File: src/rtl/ram4k_block_mover.sv
// Block copy / fill engine driving a single RAM4K port, one access per cycle.
// Every mem_* output comes from a flop, so start has no combinational path to the RAM.
module ram4k_block_mover (
  input  logic        clk,
  input  logic        reset,
  input  logic        start,
  input  logic        op,
  input  logic [11:0] src,
  input  logic [11:0] dst,
  input  logic [12:0] len,
  input  logic [15:0] fill_data,
  output logic        busy,
  output logic        done,
  output logic [12:0] words_done,
  output logic        mem_en,
  output logic        mem_rw,
  output logic [11:0] mem_addr,
  output logic [15:0] mem_in,
  input  logic [15:0] mem_out
);

  typedef enum logic [2:0] {S_IDLE, S_READ, S_WRITE, S_FILL, S_DONE} state_t;

  state_t      state_q, state_d;
  logic [11:0] src_q, src_d;
  logic [11:0] dst_q, dst_d;
  logic [12:0] rem_q, rem_d;
  logic [15:0] data_q, data_d;
  logic [15:0] fill_q, fill_d;
  logic [12:0] words_done_q, words_done_d;
  logic        busy_q, busy_d;
  logic        done_q, done_d;
  logic        mem_en_q, mem_en_d;
  logic        mem_rw_q, mem_rw_d;
  logic [11:0] mem_addr_q, mem_addr_d;
  logic [15:0] mem_in_q, mem_in_d;

  always_comb begin
    state_d      = state_q;
    src_d        = src_q;
    dst_d        = dst_q;
    rem_d        = rem_q;
    data_d       = data_q;
    fill_d       = fill_q;
    words_done_d = words_done_q;

    case (state_q)
      S_IDLE: begin
        if (start) begin
          src_d        = src;
          dst_d        = dst;
          rem_d        = len;
          fill_d       = fill_data;
          words_done_d = 13'd0;
          if (len == 13'd0)  state_d = S_DONE;
          else if (op)       state_d = S_FILL;
          else               state_d = S_READ;
        end
      end
      S_READ: begin
        data_d  = mem_out;
        src_d   = src_q + 12'd1;
        state_d = S_WRITE;
      end
      S_WRITE, S_FILL: begin
        dst_d        = dst_q + 12'd1;
        rem_d        = rem_q - 13'd1;
        words_done_d = words_done_q + 13'd1;
        if (rem_q == 13'd1)         state_d = S_DONE;
        else if (state_q == S_FILL) state_d = S_FILL;
        else                        state_d = S_READ;
      end
      S_DONE:  state_d = S_IDLE;
      default: state_d = S_IDLE;
    endcase

    // Outputs for the coming cycle are decoded from the next-state values.
    busy_d     = 1'b0;
    done_d     = 1'b0;
    mem_en_d   = 1'b0;
    mem_rw_d   = 1'b0;
    mem_addr_d = 12'd0;
    mem_in_d   = 16'd0;
    case (state_d)
      S_READ: begin
        busy_d     = 1'b1;
        mem_en_d   = 1'b1;
        mem_addr_d = src_d;
      end
      S_WRITE: begin
        busy_d     = 1'b1;
        mem_en_d   = 1'b1;
        mem_rw_d   = 1'b1;
        mem_addr_d = dst_d;
        mem_in_d   = data_d;
      end
      S_FILL: begin
        busy_d     = 1'b1;
        mem_en_d   = 1'b1;
        mem_rw_d   = 1'b1;
        mem_addr_d = dst_d;
        mem_in_d   = fill_d;
      end
      S_DONE:  done_d = 1'b1;
      default: ;
    endcase
  end

  always_ff @(posedge clk) begin
    if (reset) begin
      state_q      <= S_IDLE;
      src_q        <= 12'd0;
      dst_q        <= 12'd0;
      rem_q        <= 13'd0;
      data_q       <= 16'd0;
      fill_q       <= 16'd0;
      words_done_q <= 13'd0;
      busy_q       <= 1'b0;
      done_q       <= 1'b0;
      mem_en_q     <= 1'b0;
      mem_rw_q     <= 1'b0;
      mem_addr_q   <= 12'd0;
      mem_in_q     <= 16'd0;
    end else begin
      state_q      <= state_d;
      src_q        <= src_d;
      dst_q        <= dst_d;
      rem_q        <= rem_d;
      data_q       <= data_d;
      fill_q       <= fill_d;
      words_done_q <= words_done_d;
      busy_q       <= busy_d;
      done_q       <= done_d;
      mem_en_q     <= mem_en_d;
      mem_rw_q     <= mem_rw_d;
      mem_addr_q   <= mem_addr_d;
      mem_in_q     <= mem_in_d;
    end
  end

  assign busy       = busy_q;
  assign done       = done_q;
  assign words_done = words_done_q;
  assign mem_en     = mem_en_q;
  assign mem_rw     = mem_rw_q;
  assign mem_addr   = mem_addr_q;
  assign mem_in     = mem_in_q;

endmodule

File: config.mk
export PLATFORM = ihp-sg13g2
export DESIGN_NAME = ram4k_block_mover
export DESIGN_NICKNAME = d
export VERILOG_FILES = /design/src/rtl/ram4k_block_mover.sv
export SDC_FILE = /design/constraint.sdc
export NUM_CORES = 1
export LEC_CHECK = 0
export ABC_CLOCK_PERIOD_IN_PS = 1700
export BUFFER_PORTS_ARGS = -buffer_cell sg13g2_buf_2
export CAP_MARGIN = 10
export CORE_ASPECT_RATIO = 0.5
export CORE_MARGIN = 20
export CORE_UTILIZATION = 30
export CTS_CLUSTER_DIAMETER = 40
export DETAILED_ROUTE_END_ITERATION = 8
export PLACE_DENSITY = 0.54
export SLEW_MARGIN = 20
export SYNTH_ARGS = -nofsm -noshare
export SYNTH_HDL_FRONTEND = slang
export SYNTH_SLANG_ARGS = --single-unit
export TNS_END_PERCENT = 30
File: constraint.sdc
create_clock -name clk -period 1.7 [get_ports clk]
set_input_delay 0.085 -clock clk [delete_from_list [all_inputs] [get_ports clk]]
set_output_delay 0.085 -clock clk [all_outputs]
set_load 0.02 [all_outputs]
### Word-level counts from Yosys, hierarchy flattened

Index checks and enable logic that the tools add are counted.

| storage, ports and cells | value |
|---|---|
| output and inout bits | 45 |
| register bits after elaboration | 116 |
| logic and storage cells | 54 |

| operators by class | value |
|---|---|
| add/sub/neg operators | 4 |
| reduce and logical (&&, ||, !) cells | 7 |
| equality and inequality tests | 9 |
| mux-type cells | 22 |

Operators by type and width:

| kind | number |
|---|---|
| 12-bit case mux with 2 select lines | 3 |
| 13-bit case mux with 2 select lines | 2 |
| 16-bit two-way mux | 3 |
| 16-bit case mux with 2 select lines | 1 |
| 13-bit two-way mux | 2 |
| 12-bit by 1-bit adder with 12-bit output (second input constant) | 2 |
| 12-bit two-way mux | 2 |
| 13-bit by 1-bit adder with 13-bit output (second input constant) | 1 |
| 13-bit by 1-bit == test with 1-bit output (second input constant) | 1 |
| 13-bit zero test | 1 |
| 13-bit by 1-bit subtractor with 13-bit output (second input constant) | 1 |
| 3-bit by 2-bit == test with 1-bit output (second input constant) | 4 |
| 3-bit two-way mux | 3 |
| 3-bit case mux with 3 select lines | 1 |
| 3-bit by 1-bit == test with 1-bit output (second input constant) | 2 |
| 2-bit two-way mux | 2 |
| 2-bit OR reduction | 2 |
| 3-bit == test (second input constant) | 1 |
| 3-bit zero test | 1 |
| 1-bit two-way mux | 3 |
| 3-bit OR reduction | 1 |
| 2-bit != test (second input constant) | 1 |
| 2-bit AND reduction | 1 |
| 2-bit nonzero test | 1 |

### Logic depth before layout (Yosys ltp)

Gate-level depths: netlist (run 1).

| logic depth | value |
|---|---|
| word-level depth | 7 |
| mapped depth | 10 |
| depth with buffers taken out | 6 |

### Worst setup path before layout (run 1)

No wires, ideal clock.

| path | value |
|---|---|
| path type | register to register |
| start point | reg words_done_q[0], in the netlist words_done[0] |
| end point | reg words_done_q[12], in the netlist words_done[12] |
| path slack | 0.399 ns |
| cell stages (with the launch flop) | 9 |
| arrival time | 1.179 ns |
| period minus slack after synthesis | 1.301 ns |
| required time | 1.578 ns |
| cell sequence | dfrbpq_1 -> and3_1 -> buf_2 -> and4_1 -> buf_2 -> and4_1 -> nand3_1 -> mux2_1 -> nor2_1 |

| between the ends | value |
|---|---|
| cells in the longest elaborated chain, start to end | 2 |

RTL lines:

| item | line | source |
|---|---|---|
| start, declared | 30 | `logic [12:0] words_done_q, words_done_d;` |
| start signal, assigned | 131 | `words_done_q <= words_done_d;` |
| 13-bit by 1-bit adder with 13-bit output | 68 | `words_done_d = words_done_q + 13'd1;` |
| 13-bit case mux with 2 select lines | 47 | `case (state_q)` |

Every way passes these cells.
A chain may end at the register's enable or synchronous reset.

### Final worst setup path (run 1)

| path | value |
|---|---|
| start point | reg rem_q[2] |
| end point | reg mem_in_q[0], in the netlist mem_in[0] |

| between the ends | value |
|---|---|
| cells in the longest elaborated chain, start to end | 5 |
| elaborated cells between the ends (all ways) | 6 |
| those cells by class | 3 x eq/ne; 3 x mux |

RTL lines:

| item | line | source |
|---|---|---|
| start, declared | 27 | `logic [12:0] rem_q, rem_d;` |
| start signal, assigned | 128 | `rem_q <= rem_d;` |
| 13-bit by 1-bit == test with 1-bit output * | 69 | `if (rem_q == 13'd1) state_d = S_DONE;` |
| 3-bit two-way mux * | 69 |  |
| 3-bit case mux with 3 select lines * | 47 |  |
| 3-bit by 2-bit == test with 1-bit output | 84 | `case (state_d)` |
| 16-bit case mux with 2 select lines * | 84 |  |
| end signal, assigned | 137 | `mem_in_q <= mem_in_d;` |
| end, declared | 36 | `logic [15:0] mem_in_q, mem_in_d;` |

Mark *: on every way between the ends. The rest lies on a longest branch, timed or not.

==> run summary, run 1 <==
The run finished, with violations left. The final reports fail on fanout limit. The max-slew violation count came out at 0. Traced cell by cell, the critical path runs through nor4_2 -> nand4_1 -> o21ai_1 -> o21ai_1 -> buf_4 -> buf_1 -> a22oi_1 -> inv_1. The worst IR drop on VDD was 4.25 mV; the fraction of layout instances using a drive strength above 1 was 18.2%.

The die covers 49000 sq um. The max-fanout violation count is 1. STA classifies the critical path startpoint as a register. On the worst path, the slowest cell contributes a delay of 220 ps. Across all layers, the routed design uses 4842 vias. The via count normalized by instance count is 5.41. TritonCTS built the clock tree.

The initialized floorplan defines 32 standard-cell rows. The post-detailed-route count of antenna-violating nets is 0, and the number of global-route vias before repair is 5047. Highest fanout seen on the critical path: 7. Count of buffers inserted at the top-level ports: 117.

STA classifies the critical path endpoint as a register. Clock latency on the worst-skew pair, taken at its later pin, is 300 ps. The initial antenna violation count was 0; the signed area change from the synthesized netlist to the final layout was 31.4%.

Headroom to the max-slew limit came out at 86.7%. The flow inserted 0 tap cells. Summed over all nets, the half-perimeter wirelength after detailed placement is 18.2 mm. Of the synthesized area, sequential elements account for 49.8%. Length of routed Metal4 wiring: 239 um.

The die extent in y was 167 um. The dominant register cell in the synthesized netlist is sg13g2_dfrbpq_1. After detailed routing, the average wire length per cell comes to 25.5 um. Sorting the synthesized cells by how often they occur yields sg13g2_dfrbpq_1 (98), sg13g2_nand2_1 (71), sg13g2_nor2_1 (60). The period utilization came out at 88.5%. After the last flow step, the layout net total stands at 956.

For this design the top-level I/O count stands at 118. The logs give 0 ps for the post-route setup TNS and 1.18 uW for the leakage component of the power. The run gives 0 as the number of max-capacitance violations reported. The first global-routing pass estimated 35.1 mm of wire. The number of clock buffers added by TritonCTS is 17. Slew at the pin with the worst max-slew slack: 333 ps. The cell area that synthesis handed to floorplanning was 9640 sq um.

Grouping stages by cell kind, the critical path spends the most delay in simple AND/OR/NAND/NOR gates. The wire length on Metal3 came out at 9.42 mm. For the finished layout, the period the worst path requires is 1500 ps. The cell type contributing the most total cell area after synthesis is sg13g2_dfrbpq_1. The initial utilization of the core area, before any placement, comes to 31.5%. For the highest clock rate, the log shows 665 MHz.

For the final estimated routing congestion in global placement, the log shows 0.485. The count of state elements after synthesis works out to 98. Number of filler instances in the final layout: 1941. After detailed routing, the total wire length is 22.8 mm. The clock sink count was 98.

The run gives 4 as the number of H-tree branching levels. The tools report the number of warnings issued by yosys as 1. Most numerous cell on the critical path: sg13g2_o21ai_1. The number of buffers and inverters on the critical path is 3.

The violation count after the first detailed-route iteration came out at 173. By area the synthesized netlist is led by sg13g2_dfrbpq_1 (50%), sg13g2_nand2_1 (5.3%), sg13g2_nor2_1 (4.5%). After global routing the overflow that remains totals 0. Area of the core: 30600 sq um. The root buffer cell was sg13g2_buf_8. The share of the synthesized area in the top cell type is 49.8%, and the pin count of the biggest net entering global routing is 17. The number of hold-slack violations in the final timing report came out at 0.

Category of the critical setup timing path: reg -> reg. The number of antenna diodes was 0; the power density normalized to cell area was 497 nW/um^2. The number of cells produced by synthesis is 600. For this design, the slowest cell found on the critical path is sg13g2_nor4_2. Kind of path behind the tightest hold check: in -> reg. The tools report the post-route clock skew as 8.46 ps. Setup repair after global routing left no endpoint under its margin. The overall die width works out to 294 um.

In this run, distinct cell masters in the synthesized netlist total 40. The data arrival time at the worst-slack endpoint was 1680 ps. The detailed-route DRC error count is 0. The maximum number of buffers from clock root to sink is 2. The pre-antenna-repair detailed-routing pass consisted of 4 iterations. The number of placed instances, taps included, is 829. Across every metal layer, demand over resource in global routing totals 6.21%. The count of cells in the finished layout, fillers not included, comes to 895. The routed length on Metal2 was 13.1 mm; the clock transition time at the flip-flop clock pins of the worst setup and hold paths was 30 ps. The most common cell in the synthesized netlist is sg13g2_dfrbpq_1. The average instance in the mapped netlist occupies 16.1 sq um. STA puts the critical path data required time at 1880 ps. The final number of setup-violating endpoints was 0. The post-route core utilization is 41.4%.
sequential cells by signal (all words and copies together) (netlist names):
name        cells
src_q          12
state_q         2
words_done     13
fill_q         16
dst_q          12
done            1
mem_en          1
mem_addr       12
rem_q          13
mem_in         16
timing repair:
item	4_1_cts	5_1_grt
setup buffers	0	1
setup endpoints to repair	0	9
hold endpoints to repair	36	0
gates resized for setup	0	1
hold buffers	34	0
routing by layer:
layer   up-vias  GRT usage [%]  share of wire [%]
Metal1     2644              -                  -
Metal2     2142           16.0                 58
Metal3       56           9.46                 41
Metal4        0              0                1.0
Metal5        -              0                  0
worst reg2reg max path, stage by stage, from the launching register on:
cell             delay, ps
sg13g2_dfrbpq_1        210
sg13g2_nor4_2          220
sg13g2_nand4_1         220
sg13g2_o21ai_1         220
sg13g2_o21ai_1         110
sg13g2_buf_4           110
sg13g2_buf_1           140
sg13g2_a22oi_1         110
sg13g2_inv_1            50
cells by family (layout without fill, tap and decap cells):
| kind of cell | Yosys count | count (layout) | synth area share, % |
|---|---|---|---|
| compound gates | 152 | 152 | 16.5 |
| other cells | 1 | 98 | 0.0753 |
| buf+inv | 77 | 275 | 7.87 |
| mux | 5 | 5 | 0.941 |
| xor+xnor | 3 | 3 | 0.452 |
| flops | 98 | 98 | 49.8 |
| simple gates | 264 | 264 | 24.3 |
worst paths after layout:
kind,to,cells after the start,startpoint,slack (ps)
worst min-delay path,rem_q[5],3,len[5],8
worst max register to register,mem_in[0],8,rem_q[2],200
worst max-delay path,mem_in[0],8,rem_q[2],200
worst min register to register,rem_q[12],2,rem_q[12],300
power by group:
group	internal, uW	switching, uW	total (uW)
Combinational	308	419	726
Clock	1430	741	2170
Sequential	3310	74.9	3390
Total	5060	1230	6290
layout make-up:
cell class	instances	area [sq um]	area share, %
Inverter	34	191	1.50
Multi-Input combinational cell	424	4080	32.2
Tie cell	98	711	5.61
Sequential cell	98	4800	37.9
Clock buffer	17	749	5.91
Timing Repair Buffer	210	2060	16.3
Clock inverter	14	76.2	0.601
through the flow:
step	hold WS, ps	setup slack (ps)	power (uW)	area [sq um]
CTS	1.34	87.7	6340	12700
detailed placement	274	99.6	4100	11300
global placement	275	121	4090	11300
floorplan	191	399	3890	10300
finish	7.57	196	6290	12700
global route	5.26	43.8	6530	12700
layout by cell type, fill, tap and decap left out, types with 16 or more instances in the layout:
cell                    n
sg13g2_buf_2          121
sg13g2_dfrbpq_1        98
sg13g2_tiehi           98
sg13g2_nand2_1         71
sg13g2_nor2_1          60
sg13g2_buf_1           54
sg13g2_a21oi_1         48
sg13g2_inv_1           47
sg13g2_o21ai_1         40
sg13g2_dlygate4sd3_1   34
sg13g2_a22oi_1         33
sg13g2_nand3_1         19
sg13g2_buf_16          16
Power figures use the tool's default switching activity.
==> run 2, diff against run 1 <==
Settings changed: ABC_AREA set to 1, CAP_MARGIN 10 to 40, CORE_UTILIZATION 30 to 41, PLACE_DENSITY 0.54 to 0.69.
==> run summary, run 2 <==
The count of unique library cells instantiated by Yosys was 32; the count of buffers inserted at the top-level ports was 117. In the layout the commonest cells are sg13g2_buf_2 (123), sg13g2_dfrbpq_1 (98), sg13g2_tiehi (98), sg13g2_nand2_1 (77), sg13g2_a21oi_1 (63). Entering global routing, the biggest net connects 17 pins. The count of nets left with antenna violations once routing finished came out at 0. Along the worst path, the maximum fanout reaches 8. In this run the static leakage power is 0.652 uW. STA classifies the critical path startpoint as a register. Static timing analysis puts the maximum clock frequency at 657 MHz. By instance count, the leading cell after synthesis is sg13g2_dfrbpq_1. The run gives 5270 uW as the internal power summed over all cells.

The synthesized design spends more area on one cell type than any other, namely sg13g2_dfrbpq_1. The final critical-path required period was 1520 ps. The slew at the pin with the worst max-slew slack is 347 ps, and the max-fanout violation count is 1.

The sequential-to-total area share from yosys stat was 52.6%; the area of the core was 21500 sq um. The run gives 7.99 mV as the worst IR drop on VDD. The first TritonRoute pass finished after 4 iterations.

The tree is rooted in a sg13g2_buf_8. The global-route wire length before repair was 29.8 mm; the routed via count was 4536. After detailed routing, the average wire length per cell comes to 22.2 um.

The number of rows in the core area was 27; the combined global-route utilization of all metal layers was 7.04%. The run gives 4720 as the number of global-route vias before repair. Clock-pin slew was measured on the worst setup and hold paths at 30 ps.

In this run the count of I/O pins placed on the die edge is 118. Counting the buffers created by CTS gives 17. The final number of setup-violating endpoints came out at 0. From synthesis to final layout, the design area changed by 32.1%. For the final estimated routing congestion in global placement, the log shows 0.483. TritonCTS built the clock tree.

The worst hold path belongs to the class in -> reg. Setup repair after global routing left no endpoint under its margin. By count the netlist is led by sg13g2_dfrbpq_1 (98), sg13g2_nand2_1 (77), sg13g2_a21oi_1 (63). The logs give 11.1 ps for the post-route clock skew and 1225 for the number of filler instances in the final layout. No sink is reached through more buffers than the 2 on the longest clock path.

At the worst endpoint, the required time is 1870 ps. From left edge to right edge, the die measures 251 um. The number of antenna diodes was 0; the switching component of the power was 1410 uW. For this block, the routed nets add up to 19.3 mm of wire. The final reports fail on fanout limit. For this run, the number of standard cells in the final layout without fillers is 867. After legalization and detailed placement, the total HPWL measured 15.5 mm. The number of placed instances with taps included was 816. Among all flip-flop cells after synthesis, the most frequent one is sg13g2_dfrbpq_1.

For the worst-skew pair, the clock arrives at the later sink with an insertion delay of 300 ps. Summed over all layers, the global routing overflow is 0. Dividing the detail-routed via count by the number of cells gives 5.23. The clock network is responsible for 32.2% of the overall power.

The die extent in y is 145 um, and the post-cts repair resize count is 0. Across the run, the number of max-cap violations was 0. The tools report the initial antenna violation count as 0. Most common library cell in the layout ignoring fill and taps: sg13g2_buf_2. The fraction of layout instances using a drive strength above 1 works out to 19.8%. After synthesis, the largest area contributor takes up 52.6% of total cell area.

The mean cell area of the mapped netlist is 15.5 sq um, and the worst slew slack as a fraction of its limit is 86.2%. The power density normalized to cell area was 554 nW/um^2. STA classifies the critical path endpoint as a register.

After synthesis, the cell types taking the most area are sg13g2_dfrbpq_1 (53%), sg13g2_a21oi_1 (6.3%), sg13g2_nand2_1 (6.1%). The clock sink count was 98; the count of state elements after synthesis was 98. The die covers 36500 sq um. Data arrives at the worst endpoint at 1690 ps.

Number of hold-slack violations in the final timing report: 0. The period utilization was 89.6%; the post-route setup TNS was 0 ps. In this run, the number of DRC markers left after iteration 0 of detailed routing was 220. The number of warnings issued by yosys is 1, and the max-slew violation count is 0. In this run the number of H-tree levels came out at 4.

The critical path in this run is classified as reg -> reg. Switching part of the total: 21.1%. The net count of the finished layout is 928. The detailed-route DRC error count is 0. The tools report the well-tap cell count as 0. For this configuration, the core starts out at a cell density of 42.4%. The flow ran to the end, but the final reports show violations. Combinational logic burns 15.1% of the power. The logs give 52.7% for the sequential group share of total power and 588 for the number of cells produced by synthesis. The cell area after synthesis came out at 9120 sq um.
run 2: cell count changes after synthesis, moves of 6 or more:
cell and change:
sg13g2_nand2b_1 +41, sg13g2_a21oi_1 +15, sg13g2_or2_1 -14, sg13g2_a21oi_2 -10, sg13g2_o21ai_1 -9, sg13g2_nand2_2 +8, sg13g2_inv_1 +7, sg13g2_buf_2 -6
sg13g2_nand2_1 +6, sg13g2_nor2b_1 -6, sg13g2_nor4_1 -6
run 2: logic make-up (layout without fill, tap and decap cells):
group	after synthesis	after routing	synth area share, %
flip-flops	98	98	52.6
XOR/XNOR	2	2	0.318
AO/OA/AOI/OAI	136	136	14.9
AND/OR/NAND/NOR	273	273	25.8
buffers and inverters	78	260	6.33
other	1	98	0.0796
run 2: worst paths after layout:
check | slack (ps) | depth (start not counted) | to | start
worst max-delay path | 180 | 8 | mem_addr[10] | rem_q[5]
worst min-delay path | 20 | 3 | rem_q[3] | len[3]
worst max register to register | 180 | 8 | mem_addr[10] | rem_q[5]
worst min register to register | 330 | 2 | dst_q[11] | dst_q[11]
run 2: power by group through the flow:
stage	Clock (uW)	Combinational (uW)	Sequential, uW
floorplan	0	658	3560
global placement	0	971	3540
detailed placement	0	986	3550
CTS	2200	1010	3520
global route	2290	1130	3530
finish	2150	1010	3520
run 2: cell type report:
type                    count  area, sq um  area share [%]
clock buffers              17          749            6.22
flip-flops and latches     98         4800            39.8
tie cells                  98          711            5.90
inverters                  44          247            2.05
multi-input cells         411         3740            31.0
repair buffers            185         1730            14.4
clock inverters            14         76.2           0.632
run 2: what timing repair did:
action / in CTS / in global routing
hold buffers: 18 / 0
endpoints found under the setup margin: 0 / 1
setup buffers: 0 / 2
endpoints found under the hold margin: 20 / 0
run 2: stage by stage:
stage	utilization (%)	area, sq um	setup WS (ps)	power, uW	hold slack (ps)
after floorplan	-	9820	335	4220	197
after global placement	50.7	10900	221	4510	266
after detailed placement	50.7	10900	174	4530	268
after CTS	56.0	12000	153	6740	2.14
after global routing	56.0	12000	3.38	6950	12.9
final	56.0	12000	177	6680	24.8
run 2: critical path, stage by stage (launching register included):
cell,delay [ps]
sg13g2_dfrbpq_1,210
sg13g2_nor4_1,210
sg13g2_nand4_1,260
sg13g2_a21oi_1,110
sg13g2_o21ai_1,130
sg13g2_nor2b_1,160
sg13g2_buf_2,180
sg13g2_nand2_1,70
sg13g2_a21oi_1,80
run 2: metal layers:
layer	share of wire [%]	global-route usage [%]	routed length (um)	up-vias
Metal1	-	-	-	2496
Metal2	55	17.7	10700	1953
Metal3	42	11.1	8140	87
Metal4	2.4	0.0714	471	0
Metal5	0	0	0	-
==> run 3, diff against run 2 <==
Settings changed: ABC_AREA 1 to unset.
==> run summary, run 3 (same netlist as run 1, synthesis figures left out) <==
The tools report the wire length after detailed routing as 21.9 mm. The detailed router placed 4933 vias in this run. STA classifies the critical path startpoint as a primary input.

The most critical setup path has its startpoint at len[5]. The count of nets left with antenna violations once routing finished came out at 0. The tools report the clock network latency to the later pin of the worst-skew pair as 300 ps. Detailed-route DRC error count: 0. With fillers left out, the area of the finished cells amounts to 12700 sq um. Kind of path behind the tightest hold check: in -> reg. Buffers inserted during clock tree synthesis total 17. For this design the static power due to leakage is 0.653 uW.

The depth of the worst hold-timing path works out to 3. For the worst IR drop on VDD, the log shows 5.83 mV. In this run the horizontal extent of the chip is 257 um.

For the worst flop-to-flop path, the logic depth is 7. The logs give 22100 sq um for the area of the core and 0 for the number of hold-slack violations in the final timing report. The flow ran to the end, but the final reports show violations.

The final reports fail on fanout limit. STA puts the critical path data required time at 1880 ps. The logs give 0 for the number of max-capacitance violations reported and 5146 for the number of global-route vias before repair. The clock transition time at the flip-flop clock pins of the worst setup and hold paths works out to 30 ps. The number of filler instances in the final layout is 1247, and the highest fanout seen on the critical path is 8. Power spread over the standard cell area amounts to 495 nW/um^2. The total power consumption of the routed design was 6290 uW. Routability-driven placement finished with a final weighted congestion of 0.517. Cells with a size suffix above 1 make up 18.4% of the layout. The logs give 121 ps for the minimum setup slack after placement and 954 for the number of nets in the layout. The initial core utilization was 43.6%; the signed area change from the synthesized netlist to the final layout was 31.7%. The die extent in y came out at 148 um. During placement, the flow inserted port buffers numbering 117. Excluding fillers, the count of instances in the completed layout stands at 893. Setup total negative slack on the finished layout was measured at 0 ps. Once placement completed, the tool counted placed cells totaling 825.

The critical path in this run is classified as in -> reg. The via count normalized by instance count is 5.52. For the maximum number of buffers from clock root to sink, the log shows 2.

CTS built an H-tree with a depth of 4. Instance area after placement: 11300 sq um. In this run the clock root is driven by a sg13g2_buf_8. The period utilization is 91.6%, and the worst slew slack as a fraction of its limit is 86.5%.

The first detailed-routing pass ran for 4 iterations. Data arrives at the worst endpoint at 1740 ps. The worst hold path begins at fill_data[1]. The slew at the pin with the worst max-slew slack works out to 337 ps. The HPWL after detailed placement is 17.0 mm. CTS saw 98 sinks.

On the final layout, the worst clock skew is 9.56 ps. The global-route wire length before repair was 34.2 mm; the pin count of the biggest net entering global routing was 17. The logs give 0 for the max-slew violation count and 1 for the max-fanout violation count. In the global route stage, overall resource usage came out at 7.70%. Pin placement for this block handled 118 I/O pins.

The number of rows in the core area was 27; the mean routed wirelength per cell was 24.6 um. Setup violations remaining at the end of the flow were counted as 0. Global routing finished with a remaining overflow of 0.

Tap insertion was completed with 0 tapcells. The startpoint identified for the worst register-to-register timing path is state_q[1]. The violation count after the first detailed-route iteration is 329.

TritonCTS built the clock tree. The final setup slack of the worst path was 144 ps; the final critical-path required period was 1560 ps. The overall die area was 38100 sq um; the initial antenna violation count was 0. STA classifies the critical path endpoint as a register.

Setup repair after global routing left no endpoint under its margin. The library cells used most frequently in the layout, excluding fill and tap cells, are sg13g2_buf_2 (121), sg13g2_dfrbpq_1 (98), sg13g2_tiehi (98), sg13g2_nand2_1 (71), sg13g2_nor2_1 (60). The repair_antennas step left the layout with diodes totalling 0. Leaving out fill and tap cells, the most frequent cell in the layout is sg13g2_buf_2. The highest clock rate came out at 643 MHz.
==> run 3: per-layer routing <==
layer,vias up,track usage (%),routed length [um]
Metal5,-,0,42
Metal4,2,0.0700,586
Metal3,98,12.0,9070
Metal2,2191,19.7,12300
Metal1,2642,-,-
==> run 3: final cells by class <==
class	instances	area (sq um)	share of cell area (%)
sequential	98	4800	37.8
clock buffer	17	749	5.90
timing repair buffer	208	2100	16.5
tie	98	711	5.60
multi-input combinational	424	4080	32.1
inverter	34	191	1.50
clock inverter	14	76.2	0.600
==> run 3: stage by stage <==
stage	hold slack, ps	utilization (%)
3_3_place_gp	275	51.0
6_report	12.4	57.5
5_1_grt	4.61	57.5
4_1_cts	0.181	57.4
3_5_place_dp	278	51.0
2_1_floorplan	191	-
==> run 3: power by group <==
part           switching [uW]  internal (uW)  total, uW
Combinational             421            314        735
Clock                     730           1430       2160
Sequential               75.2           3310       3390
==> run 3: what timing repair did <==
item / 4_1_cts / 5_1_grt
endpoints found under the setup margin: 0 / 12
hold buffers: 36 / 0
hold endpoints to repair: 36 / 0
resized for setup: 0 / 0
setup buffers: 0 / 1
==> run 3: path summary, 6_finish.rpt <==
check        slack, ps             end
min reg2reg        300      fill_q[12]
max reg2reg        170  words_done[12]
min                 10       fill_q[1]
max                140     mem_addr[6]
==> run 3: worst max-delay path, stage by stage <==
cell and delay, ps:
sg13g2_dlygate4sd3_1 370, sg13g2_buf_2 80, sg13g2_nor4_1 180, sg13g2_nand4_1 320, sg13g2_and2_1 160, sg13g2_a22oi_1 280, sg13g2_or2_1 190, sg13g2_a21oi_1 70
